### config.mk
export PLATFORM = ihp-sg13g2
export DESIGN_NAME = lcd_frame_serializer
export DESIGN_NICKNAME = d
export VERILOG_FILES = /design/src/rtl/lcd_frame_serializer.sv
export SDC_FILE = /design/constraint.sdc
export NUM_CORES = 1
export LEC_CHECK = 0
export BUFFER_PORTS_ARGS = -buffer_cell sg13g2_buf_1
export CAP_MARGIN = 20
export CELL_PAD_IN_SITES_DETAIL_PLACEMENT = 0
export CELL_PAD_IN_SITES_GLOBAL_PLACEMENT = 2
export CORE_ASPECT_RATIO = 0.6
export CORE_MARGIN = 25
export CORE_UTILIZATION = 41
export DETAILED_ROUTE_END_ITERATION = 8
export MAX_ROUTING_LAYER = Metal4
export PLACE_DENSITY = 0.93
export SYNTH_ARGS = -nofsm -noshare
export SYNTH_HDL_FRONTEND = slang
export SYNTH_SLANG_ARGS = --single-unit
export TNS_END_PERCENT = 10
### constraint.sdc
create_clock -name clk_2 -period 1.9 [get_ports clk_2]
set_clock_uncertainty 0.15 [all_clocks]
set_input_delay 0 -clock clk_2 [delete_from_list [all_inputs] [get_ports clk_2]]
set_output_delay 0 -clock clk_2 [all_outputs]
set_load 0.02 [all_outputs]
### src/rtl/lcd_frame_serializer.sv
// Snapshots the user design's debug/display outputs on a start pulse and streams
// them to the host as a fixed 62-byte frame over valid/ready, closed by an XOR checksum.
module lcd_frame_serializer #(
    parameter int          NBITS_TOP   = 8,
    parameter int          NREGS_TOP   = 32,
    parameter int          NBITS_LCD   = 64,
    parameter int          NINSTR_BITS = 32,
    parameter logic [7:0]  HEADER      = 8'hA5
) (
    input  logic                   clk_2,
    input  logic                   reset,
    input  logic                   start,
    input  logic [NBITS_TOP-1:0]   lcd_pc,
    input  logic [NBITS_TOP-1:0]   lcd_SrcA,
    input  logic [NBITS_TOP-1:0]   lcd_SrcB,
    input  logic [NBITS_TOP-1:0]   lcd_ALUResult,
    input  logic [NBITS_TOP-1:0]   lcd_Result,
    input  logic [NBITS_TOP-1:0]   lcd_WriteData,
    input  logic [NBITS_TOP-1:0]   lcd_ReadData,
    input  logic [NINSTR_BITS-1:0] lcd_instruction,
    input  logic                   lcd_MemWrite,
    input  logic                   lcd_Branch,
    input  logic                   lcd_MemtoReg,
    input  logic                   lcd_RegWrite,
    input  logic [NBITS_TOP-1:0]   lcd_registrador [0:NREGS_TOP-1],
    input  logic [NBITS_LCD-1:0]   lcd_a,
    input  logic [NBITS_LCD-1:0]   lcd_b,
    output logic [7:0]             out_data,
    output logic                   out_valid,
    input  logic                   out_ready,
    output logic                   out_last,
    output logic                   busy,
    output logic                   done
);

    localparam int INSTR_BYTES = NINSTR_BITS / 8;
    localparam int LCD_BYTES   = NBITS_LCD / 8;
    localparam int OFF_INSTR   = 2;
    localparam int OFF_DP      = OFF_INSTR + INSTR_BYTES;
    localparam int OFF_FLAGS   = OFF_DP + 6;
    localparam int OFF_REGS    = OFF_FLAGS + 1;
    localparam int OFF_LA      = OFF_REGS + NREGS_TOP;
    localparam int OFF_LB      = OFF_LA + LCD_BYTES;
    localparam int OFF_CSUM    = OFF_LB + LCD_BYTES;
    localparam int FRAME_BYTES = OFF_CSUM + 1;
    localparam int IDX_W       = $clog2(FRAME_BYTES);
    localparam logic [IDX_W-1:0] LAST_IDX = IDX_W'(FRAME_BYTES - 1);

    typedef enum logic {
        S_IDLE,
        S_SEND
    } state_t;

    state_t           state_q, state_d;
    logic [IDX_W-1:0] idx_q, idx_d;
    logic [7:0]       csum_q, csum_d;
    logic             done_q, done_d;
    logic             capture;
    logic [7:0]       byte_sel;

    logic [7:0] frame_bytes [0:FRAME_BYTES-1];
    logic [7:0] snap_q      [0:FRAME_BYTES-1];

    // Live frame image; only copied into snap_q at the moment a frame is accepted.
    assign frame_bytes[0]         = HEADER;
    assign frame_bytes[1]         = lcd_pc;
    assign frame_bytes[OFF_DP+0]  = lcd_SrcA;
    assign frame_bytes[OFF_DP+1]  = lcd_SrcB;
    assign frame_bytes[OFF_DP+2]  = lcd_ALUResult;
    assign frame_bytes[OFF_DP+3]  = lcd_Result;
    assign frame_bytes[OFF_DP+4]  = lcd_WriteData;
    assign frame_bytes[OFF_DP+5]  = lcd_ReadData;
    assign frame_bytes[OFF_FLAGS] = {4'b0000, lcd_MemWrite, lcd_Branch, lcd_MemtoReg, lcd_RegWrite};
    // Checksum slot is filled from the running accumulator, not the snapshot.
    assign frame_bytes[OFF_CSUM]  = 8'h00;

    generate
        for (genvar gi = 0; gi < INSTR_BYTES; gi++) begin : g_instr
            assign frame_bytes[OFF_INSTR+gi] = lcd_instruction[NINSTR_BITS-1-8*gi -: 8];
        end
        for (genvar gi = 0; gi < NREGS_TOP; gi++) begin : g_regs
            assign frame_bytes[OFF_REGS+gi] = lcd_registrador[gi];
        end
        for (genvar gi = 0; gi < LCD_BYTES; gi++) begin : g_lcd
            assign frame_bytes[OFF_LA+gi] = lcd_a[NBITS_LCD-1-8*gi -: 8];
            assign frame_bytes[OFF_LB+gi] = lcd_b[NBITS_LCD-1-8*gi -: 8];
        end
        for (genvar gi = 0; gi < FRAME_BYTES; gi++) begin : g_snap
            always_ff @(posedge clk_2) begin
                if (capture) begin
                    snap_q[gi] <= frame_bytes[gi];
                end
            end
        end
    endgenerate

    always_ff @(posedge clk_2) begin
        if (reset) begin
            state_q <= S_IDLE;
            idx_q   <= '0;
            csum_q  <= 8'h00;
            done_q  <= 1'b0;
        end else begin
            state_q <= state_d;
            idx_q   <= idx_d;
            csum_q  <= csum_d;
            done_q  <= done_d;
        end
    end

    always_comb begin
        state_d   = state_q;
        idx_d     = idx_q;
        csum_d    = csum_q;
        done_d    = 1'b0;
        capture   = 1'b0;
        out_valid = 1'b0;
        out_last  = 1'b0;
        byte_sel  = 8'h00;

        case (state_q)
            S_IDLE: begin
                if (start) begin
                    capture = 1'b1;
                    idx_d   = '0;
                    csum_d  = 8'h00;
                    state_d = S_SEND;
                end
            end
            S_SEND: begin
                out_valid = 1'b1;
                out_last  = (idx_q == LAST_IDX);
                byte_sel  = out_last ? csum_q : snap_q[idx_q];
                if (out_ready) begin
                    csum_d = csum_q ^ byte_sel;
                    if (out_last) begin
                        state_d = S_IDLE;
                        idx_d   = '0;
                        done_d  = 1'b1;
                    end else begin
                        idx_d = idx_q + 1'b1;
                    end
                end
            end
            default: begin
                state_d = S_IDLE;
            end
        endcase
    end

    assign out_data = byte_sel;
    assign busy     = (state_q == S_SEND);
    assign done     = done_q;

endmodule

==> metrics.txt, run 1 <==
Post-DP Area=between 0.05 and 0.06 sq mm; multi-input gate area in the final layout=approximately 0.016 sq mm; HP Class=primary input to flip-flop; via count of the first global-routing pass=approximately 20,000; Avg Synthesized Cell Area=roughly 27 sq um; CTS Buf Count=80; Synth area leaders=dfrbpq_1 57%, mux2_1 23%, mux4_1 7.9%; Final Hold Fails=0; Synth cell types=a little over 40; crit path cell chain=buf_16 -> buf_8 -> buf_2 -> mux4_1 -> mux2_1 -> nor3_1 -> or4_1 -> or4_1 -> a21oi_2 -> buf_8; number of placement rows=66; Post-layout nets=3,732; Longest Clk Path Bufs=3; Yosys reg bits=between 400 and 500; Reg2Reg Depth=12; hold path cells=3; Pins Over Slew Limit=0; CTS clock-pin slew for the worst setup and hold paths=0.03 ns; hpwl dp=about 90 mm; max-cap viol count=0; clock sinks=498; antenna violations before repair=0; WL/cell=~36 um; final wirelength=about 120 mm; vias post-DR=around 18,000; Hold Path End=snap_q[15][0]; share of cells above drive strength 1=0.0621; final instance area=a little over 0.06 sq mm; Reg2Reg Capture Point=csum_q[5]; drt initial violations=about 850; DIE WIDTH=roughly 470 um; final-report setup violation count=8; PD cells=470 mW/mm^2; Netlist Area Pre-Place=0.0431 sq mm; Sum Neg Setup Slack=-1.18 ns; crit path buf inv count=4; Worst path max stage delay=around 0.30 ns; Die Y=301 um; Critical Path Sink Type=primary output; via/cell ratio=about 5.5; CP top delay family=simple AND/OR/NAND/NOR gates; DRC=0; Post-DRT Antenna Nets=0; Worst Path Max Fanout=6; failing checks=max-fanout violations, negative setup slack; FF-to-FF setup slack=~0.09 ns; Core Area=0.104 sq mm; GRT overflow=0; Setup CP Type=flip-flop to primary output; Peak Freq=~480 MHz; startpoint types=flip-flop; status=complete, but fails checks; GRT Overall Usage=0.145; normalized max-slew margin=0.853; register area share after synthesis=0.567; Post-Syn Instances=~1,600; pre-CTS setup slack=-0.0621 ns; Area Overhead vs Synth=44.3%; Worst Tran Pin Value=between 0.3 and 0.4 ns; first-pass GRT wire length=about 170 mm; gp weighted congestion=0.693; hold_sp=lcd_registrador[232]; final cycle utilization of the critical path=1.10; critical path arrival=around 1.9 ns; setup ws final=-0.183 ns; Yosys top cell by area=dfrbpq_1; Root Buffer Master=buf_16; top cell type's share of synthesized area=0.567; YS warnings=3; Fill cells=~4,800; drt first pass iters=5; P_leak=3.23 uW; Antenna diodes=0; CTS tree=done; Starting Density=0.413; CP max-delay cell=or4_1; tap cells=0; Worst-Skew Late Latency=0.32 ns; Worst path depth=10; register area=roughly 0.024 sq mm; Worst Path Required=roughly 1.8 ns; CTS H-tree depth=4; RSZ-0062 raised after global routing=true; IO Count=492; Final min period=about 2.1 ns; max-fanout violation count=1; Top FF cell, synth=dfrbpq_1; Port Buf Inserts=491; largest net degree at the start of global routing=17; total die area=0.141 sq mm; VDD IR max=6.67 mV
## how the worst max path moves through the flow
stage                  end
2_1_floorplan    csum_q[2]
3_3_place_gp   out_data[6]
5_1_grt        out_data[5]
6_report       out_data[1]
3_5_place_dp   out_data[6]
4_1_cts        out_data[5]
## through the flow
stage / utilization / hold WS (ns) / power (uW) / cells
6_report: 0.596 / 0.0776 / 29200 / 3252
5_1_grt: 0.596 / 0.0176 / 30000 / 3252
4_1_cts: 0.595 / 0.00747 / 29200 / 3246
3_5_place_dp: 0.482 / 0.0176 / 19000 / 2674
3_3_place_gp: 0.482 / 0.0125 / 18900 / 2674
2_1_floorplan: - / -0.0644 / 18100 / 2096
## what timing repair did
action | 4_1_cts | 5_1_grt
setup buffers | 6 | 6
gates resized for setup | 27 | 12
hold buffers | 484 | 0
endpoints found under the setup margin | 10 | 13
pin swaps | 6 | 7
endpoints found under the hold margin | 483 | 0
## power by group
part / internal [uW] / total, uW / switching, uW
Clock: 6270 / 9530 / 3260
Combinational: 2080 / 3250 / 1170
Sequential: 15800 / 16400 / 568
Total: 24200 / 29200 / 5000
## registers in the layout, indices dropped and copies added (netlist names), named ones only
register	cells
busy	1
csum_q	8
idx_q	6
done	1
snap_q	476
## synthesized netlist by cell type (all sizes together) (4+ instances only)
cell type	n
mux2	549
dfrbpq	498
buf	124
mux4	89
nor2	50
nand2	37
nor3	34
nand3	28
o21ai	27
a21oi	26
nand2b	22
a221oi	17
and2	15
inv	14
nor2b	14
a22oi	11
nand4	9
nor4	8
a21o	6
xnor2	5
or2	4
or4	4
## tightest hold or removal path, cell delays in order
cell           delay (ns)
dlygate4sd3_1        0.34
buf_1                0.06
mux2_1               0.08
## cell type report
cell class                 instances  area share
clock buffer                      82      0.0599
multi-input combinational        962       0.265
timing repair buffer            1198       0.222
tie                              498      0.0582
sequential                       498       0.393
inverter                          14     0.00161
## layer usage
| layer | track usage | up-vias | wire length [um] |
|---|---|---|---|
| Metal4 | 0.00403 | 0 | 3010 |
| Metal5 | - | - | 0 |
| Metal1 | - | 9179 | - |
| Metal2 | 0.256 | 8376 | 63100 |
| Metal3 | 0.170 | 334 | 51500 |
## layout by cell type (no fill, tap or decap), types with 22 or more instances in the layout
master	synthesis	layout
tiehi	1	498
o21ai_1	27	27
buf_8	19	26
nor2_1	49	47
dlygate4sd3_1	0	484
nor3_1	34	34
mux4_1	89	89
nand2_1	33	33
mux2_1	543	541
dfrbpq_1	498	497
buf_16	19	85
a21oi_1	25	22
nand3_1	28	28
buf_1	24	627
buf_2	50	44
## logic make-up after synthesis
| group | Yosys count | synth area share |
|---|---|---|
| other cells | 1 | 0.000169 |
| xor+xnor | 7 | 0.00236 |
| buf+inv | 138 | 0.0514 |
| flops | 498 | 0.567 |
| compound gates | 87 | 0.0216 |
| mux | 638 | 0.310 |
| simple gates | 230 | 0.0476 |
No activity file was read; power rests on OpenSTA's default activity.
==> inputs of run 2 (changes only) <==
ABC_AREA = 1   (was unset)
CORE_UTILIZATION = 39   (was 41)
PLACE_DENSITY = 0.94   (was 0.93)
==> run 2 against run 1 <==
  * Sequential share of layout area down 1.9 points
  * Final area rose by 5.2%
  * First-iteration DRC count increased by 34%
  * Sequential cell count stayed put
  * The flow still finishes with violations (max-fanout violations, negative setup slack)
  * Hold slack worse by 0.0097 ns
  * Combinational power increased by 17%
  * Power increased by 2.8%
  * Non-clock buffer count is 123 higher
  * Die area grew 9.5%
==> metrics.txt, run 2 <==
largest net degree at the start of global routing=17; max-fanout violation count=1; Worst Tran Pin Value=roughly 0.34 ns; Peak Freq=~470 MHz; Area Overhead vs Synth=43.6%; Final Hold Fails=0; RSZ-0062 raised after global routing=true; via count of the first global-routing pass=23,700; final cycle utilization of the critical path=1.13; Longest Clk Path Bufs=3; Die Y=around 310 um; GRT overflow=0; DIE WIDTH=about 490 um; total die area=between 0.15 and 0.2 sq mm; share of cells above drive strength 1=0.0732; Root Buffer Master=buf_16; CTS tree=done; critical path arrival=1.99 ns; Post-DP Area=around 0.053 sq mm; WL/cell=32.1 um; CTS H-tree depth=4; FF-to-FF setup slack=0.04 ns; clock sinks=about 500; tap cells=0; drt initial violations=~1,100; Post-Syn Instances=2,398; normalized max-slew margin=0.865; Worst-Skew Late Latency=about 0.33 ns; Pins Over Slew Limit=0; CTS Buf Count=80; Yosys reg bits=around 500; failing checks=max-fanout violations, negative setup slack; VDD IR max=9.34 mV; Netlist Area Pre-Place=0.0455 sq mm; YS warnings=3; final-report setup violation count=8; Synth top cells by count=498 x dfrbpq_1, 382 x mux2_1, 351 x nand2_1; antenna violations before repair=2; max reg flops=476; top-count cell post-synth=dfrbpq_1; HP Class=primary input to flip-flop; most common cell after layout, fill and taps aside=buf_1; number of placement rows=between 60 and 70; Yosys top cell by area=dfrbpq_1; via/cell ratio=between 5 and 6; Port Buf Inserts=slightly below 500; top cell type's share of synthesized area=0.536; setup ws final=-0.240 ns; Post-layout nets=about 4,600; worst hold slack=~0.068 ns; final wirelength=between 100 and 150 mm; drt first pass iters=5; GRT Overall Usage=0.152; most frequent cells in the layout=666 x buf_1, 506 x dlygate4sd3_1, 498 x tiehi, 495 x dfrbpq_1, 382 x mux2_1; P_leak=~3.7 uW; register area share after synthesis=0.536; max-cap viol count=0; Worst Path Max Fanout=8; Final min period=around 2.1 ns; Largest Register=snap_q; Setup CP Type=flip-flop to primary output; first-pass GRT wire length=approximately 190 mm; gp weighted congestion=approximately 0.67; CTS clock-pin slew for the worst setup and hold paths=about 0.030 ns; Worst Path Required=approximately 1.8 ns; IO Count=between 400 and 500; DRC=0; Synth cell types=29; Avg Synthesized Cell Area=between 15 and 20 sq um; startpoint types=flip-flop; Core Area=0.115 sq mm; PD cells=approximately 460 mW/mm^2; Starting Density=0.396; Top FF cell, synth=dfrbpq_1; Critical Path Sink Type=primary output; Fill cells=approximately 6,000; status=complete, but fails checks; final instance area=0.0653 sq mm; hpwl dp=slightly above 100 mm; Synth area leaders=dfrbpq_1 54%, mux2_1 15%, nand2_1 5.6%; vias post-DR=approximately 22,000; Post-DRT Antenna Nets=0; leading registers by flop count=snap_q x476, csum_q x8, idx_q x6
## run 2: cell count changes after synthesis, moves of 107 or more
cell,before,now
mux2_1,543,382
nand2b_1,21,128
a21oi_1,25,211
nor2_1,49,168
nand2_1,33,351
nand3_1,28,180
## run 2: worst paths after layout
check	to	cells past startpoint	start
max	out_data[3]	15	flip-flop
min	snap_q[35][4]	4	lcd_registrador[76]
max reg2reg	csum_q[3]	16	flip-flop
min reg2reg	snap_q[47][2]	2	snap_q[47][2]
## run 2: layer usage
layer   routed length [um]  GRT usage  share of wire  vias to the layer above
Metal1                   -          -              -                    11400
Metal2               68800      0.260           0.52                     9831
Metal3               60900      0.185           0.46                      353
Metal4                2930    0.00146          0.022                        0
Metal5                   0          -              0                        -
## run 2: kinds of logic after synthesis
| kind of cell | Yosys count | share of synthesized area |
|---|---|---|
| and+or+nand+nor | 891 | 0.159 |
| DFF | 498 | 0.536 |
| muxes | 382 | 0.152 |
| AOI/OAI and AO/OA | 337 | 0.0688 |
| buffers and inverters | 289 | 0.0835 |
| other | 1 | 0.000160 |
## run 2: per-stage QoR
stage          total power, uW  std cells  utilization  setup WS (ns)  TNS (ns)
2_1_floorplan            18600       2895            -          0.524         0
3_3_place_gp             19700       3527        0.460         -0.100    -0.181
3_5_place_dp             19700       3528        0.460         -0.123    -0.985
4_1_cts                  30000       4124        0.568         -0.316     -2.28
5_1_grt                  31000       4128        0.569         -0.430     -3.67
6_report                 30000       4128        0.569         -0.240     -1.38
## run 2: final cells by class
| cell class | count | area [sq um] | area share |
|---|---|---|---|
| inverter | 118 | 715 | 0.0109 |
| multi-input combinational | 1610 | 17400 | 0.266 |
| clock buffer | 82 | 3720 | 0.0569 |
| tie | 498 | 3610 | 0.0553 |
| timing repair buffer | 1321 | 15500 | 0.238 |
| antenna | 1 | 5.44 | 0.0000833 |
| sequential | 498 | 24400 | 0.374 |
## run 2: critical path, cell delays in order, from the launching register on
cell      delay [ns]
dfrbpq_2        0.19
buf_8           0.09
inv_8           0.04
nor2_2          0.14
buf_8           0.14
buf_16          0.08
o21ai_1         0.04
a21oi_1         0.07
nor2_1          0.05
nand2_2         0.05
nand3_1         0.19
buf_4           0.13
nand3_1         0.06
nand2_2         0.06
o21ai_1         0.16
buf_2           0.15
## run 2: power breakdown
part	total (uW)	switching (uW)	internal (uW)
combinational	3800	1610	2190
clock	9590	3320	6270
sequential	16600	603	16000
## run 2: what timing repair did
item                                    in CTS  in global routing
endpoints found under the setup margin      14                 15
hold endpoints to repair                   496                  0
pin swaps                                   11                  6
hold buffers                               506                  0
setup buffers                                8                  3
gates resized for setup                     61                 12
==> inputs of run 3 (changes only) <==
ABC_AREA = unset   (was 1)
CORE_MARGIN = unset   (was 25)
CORE_UTILIZATION = 41   (was 39)
PLACE_DENSITY = 0.93   (was 0.94)
==> run 3 against run 2 <==
  * The flow still finishes with violations (max-fanout violations, negative setup slack)
  * Routed wire length shrank 14%
  * Maximum frequency grew 0.42%
  * Register-to-register slack lost 0.10 ns
  * Utilization grew 2.6 points
  * Global-route usage is essentially flat
  * Cell count shrank 21%
  * Count of clock-buffer cells in the layout is the same
  * Sequential power is essentially flat
  * First-iteration DRC count shrank 6.7%
  * Critical endpoint is now out_data[1]
==> metrics.txt, run 3 (synthesized netlist as in run 1, its figures left out) <==
Post-DP Area=0.0502 sq mm; gp weighted congestion=around 0.71; Reg2Reg Depth=12; drt initial violations=1,065; Sum Neg Setup Slack=-1.35 ns; Hold Path End=snap_q[50][3]; most frequent cells in the layout=608 x buf_1, 541 x mux2_1, 498 x tiehi, 496 x dfrbpq_1, 481 x dlygate4sd3_1; Net Sw Frac=0.172; number of placement rows=66; critical path arrival=just under 2 ns; PD cells=around 470 mW/mm^2; Largest Register=snap_q; Final Hold Fails=0; via/cell ratio=approximately 5.5; worst hold slack=~0.083 ns; Metal4 Wirelength=about 3.6 mm; CTS clock-pin slew for the worst setup and hold paths=~0.030 ns; wire length on Metal2=about 62 mm; share of cells above drive strength 1=0.0678; P_leak=~3.2 uW; Post-layout nets=roughly 3,700; sw power=approximately 5000 uW; Reg2Reg Capture Point=csum_q[5]; clock sinks=498; final instance area=about 0.062 sq mm; Setup CP Type=flip-flop to primary output; final-report setup violation count=9; GRT overflow=0; largest net degree at the start of global routing=17; DIE WIDTH=around 450 um; failing checks=max-fanout violations, negative setup slack; Sequential Power Share=0.561; Comb power frac=0.112; Root Buffer Master=buf_16; via count of the first global-routing pass=19,700; Longest Clk Path Bufs=3; Pins Over Slew Limit=0; Starting Density=0.413; HP Class=primary input to flip-flop; FF-to-FF setup slack=-0.06 ns; Port Buf Inserts=slightly below 500; hold path cells=3; setup ws final=-0.231 ns; Final min period=2.13 ns; leading registers by flop count=snap_q x476, csum_q x8, idx_q x6; total die area=0.130 sq mm; GRT Overall Usage=0.152; final wirelength=about 110 mm; Peak Freq=approximately 470 MHz; IO Count=approximately 490; status=complete, but fails checks; CTS tree=done; Antenna diodes=0; final cycle utilization of the critical path=1.12; tap cells=0; Worst Path Required=~1.8 ns; Worst Tran Pin Value=0.449 ns; hpwl dp=around 86 mm; Int Pwr=24,200 uW; WL/cell=roughly 35 um; Clock power frac=0.327; RSZ-0062 raised after global routing=true; most common cell after layout, fill and taps aside=buf_1; Post-DRT Antenna Nets=0; pre-CTS setup slack=-0.140 ns; Worst-Skew Late Latency=about 0.32 ns; max-cap viol count=0; VDD IR max=11.9 mV; hold_sp=lcd_a[19]; max-fanout violation count=1; first-pass GRT wire length=~160 mm; max reg flops=~480; Area Overhead vs Synth=44.2%; DRC=0; normalized max-slew margin=0.821; Metal3 Routed Length=a little under 50 mm; startpoint types=flip-flop; CTS Buf Count=80; drt first pass iters=4; Die Y=286 um; antenna violations before repair=0; Critical Path Sink Type=primary output; Core Area=~0.10 sq mm; CTS H-tree depth=4; vias post-DR=roughly 18,000; Worst Path Max Fanout=7
## run 3: worst max-delay path: stages (launching register included)
cell,delay (ns)
dfrbpq_2,0.20
buf_16,0.09
buf_8,0.09
buf_2,0.12
mux2_1,0.17
a22oi_1,0.16
o21ai_1,0.28
o21ai_1,0.11
or4_1,0.23
a21oi_2,0.09
buf_8,0.10
## run 3: layout make-up
cell class,instances,area [sq um]
inverters,14,99.8
flip-flops and latches,498,24400
repair buffers,1189,13800
tie cells,498,3610
multi-input cells,962,16500
clock buffers,82,3720
fillers,4923,42200
## run 3: repair_timing
item | in CTS | in global routing
pin swaps | 10 | 7
setup endpoints to repair | 11 | 13
endpoints found under the hold margin | 483 | 0
hold buffers | 481 | 0
setup buffers | 4 | 2
resized for setup | 41 | 13
## run 3: routing by layer
metal | global-route usage | part of all wire | up-vias
Metal2 | 0.270 | 0.54 | 8381
Metal4 | 0.00640 | 0.032 | 0
Metal3 | 0.174 | 0.43 | 369
Metal5 | - | 0 | -
Metal1 | - | - | 9166
## run 3: worst max path at each step
stage	to	cells past startpoint
6_report	out_data[1]	10
5_1_grt	out_data[6]	9
4_1_cts	out_data[5]	11
3_5_place_dp	csum_q[6]	11
3_3_place_gp	out_data[6]	12
2_1_floorplan	csum_q[2]	9
## run 3: through the flow
stage | total power (uW) | utilization | cells
floorplan | 18100 | - | 2096
global placement | 19000 | 0.481 | 2673
detailed placement | 19100 | 0.482 | 2674
CTS | 29200 | 0.595 | 3241
global route | 30000 | 0.595 | 3243
finish | 29200 | 0.595 | 3243
## run 3: power groups by stage
stage | Clock, uW | Sequential (uW) | Combinational [uW]
after CTS | 9620 | 16400 | 3230
final | 9550 | 16400 | 3270
after floorplan | 0 | 16200 | 1870
after global placement | 0 | 16400 | 2530
after detailed placement | 0 | 16500 | 2580
after global routing | 10000 | 16500 | 3500
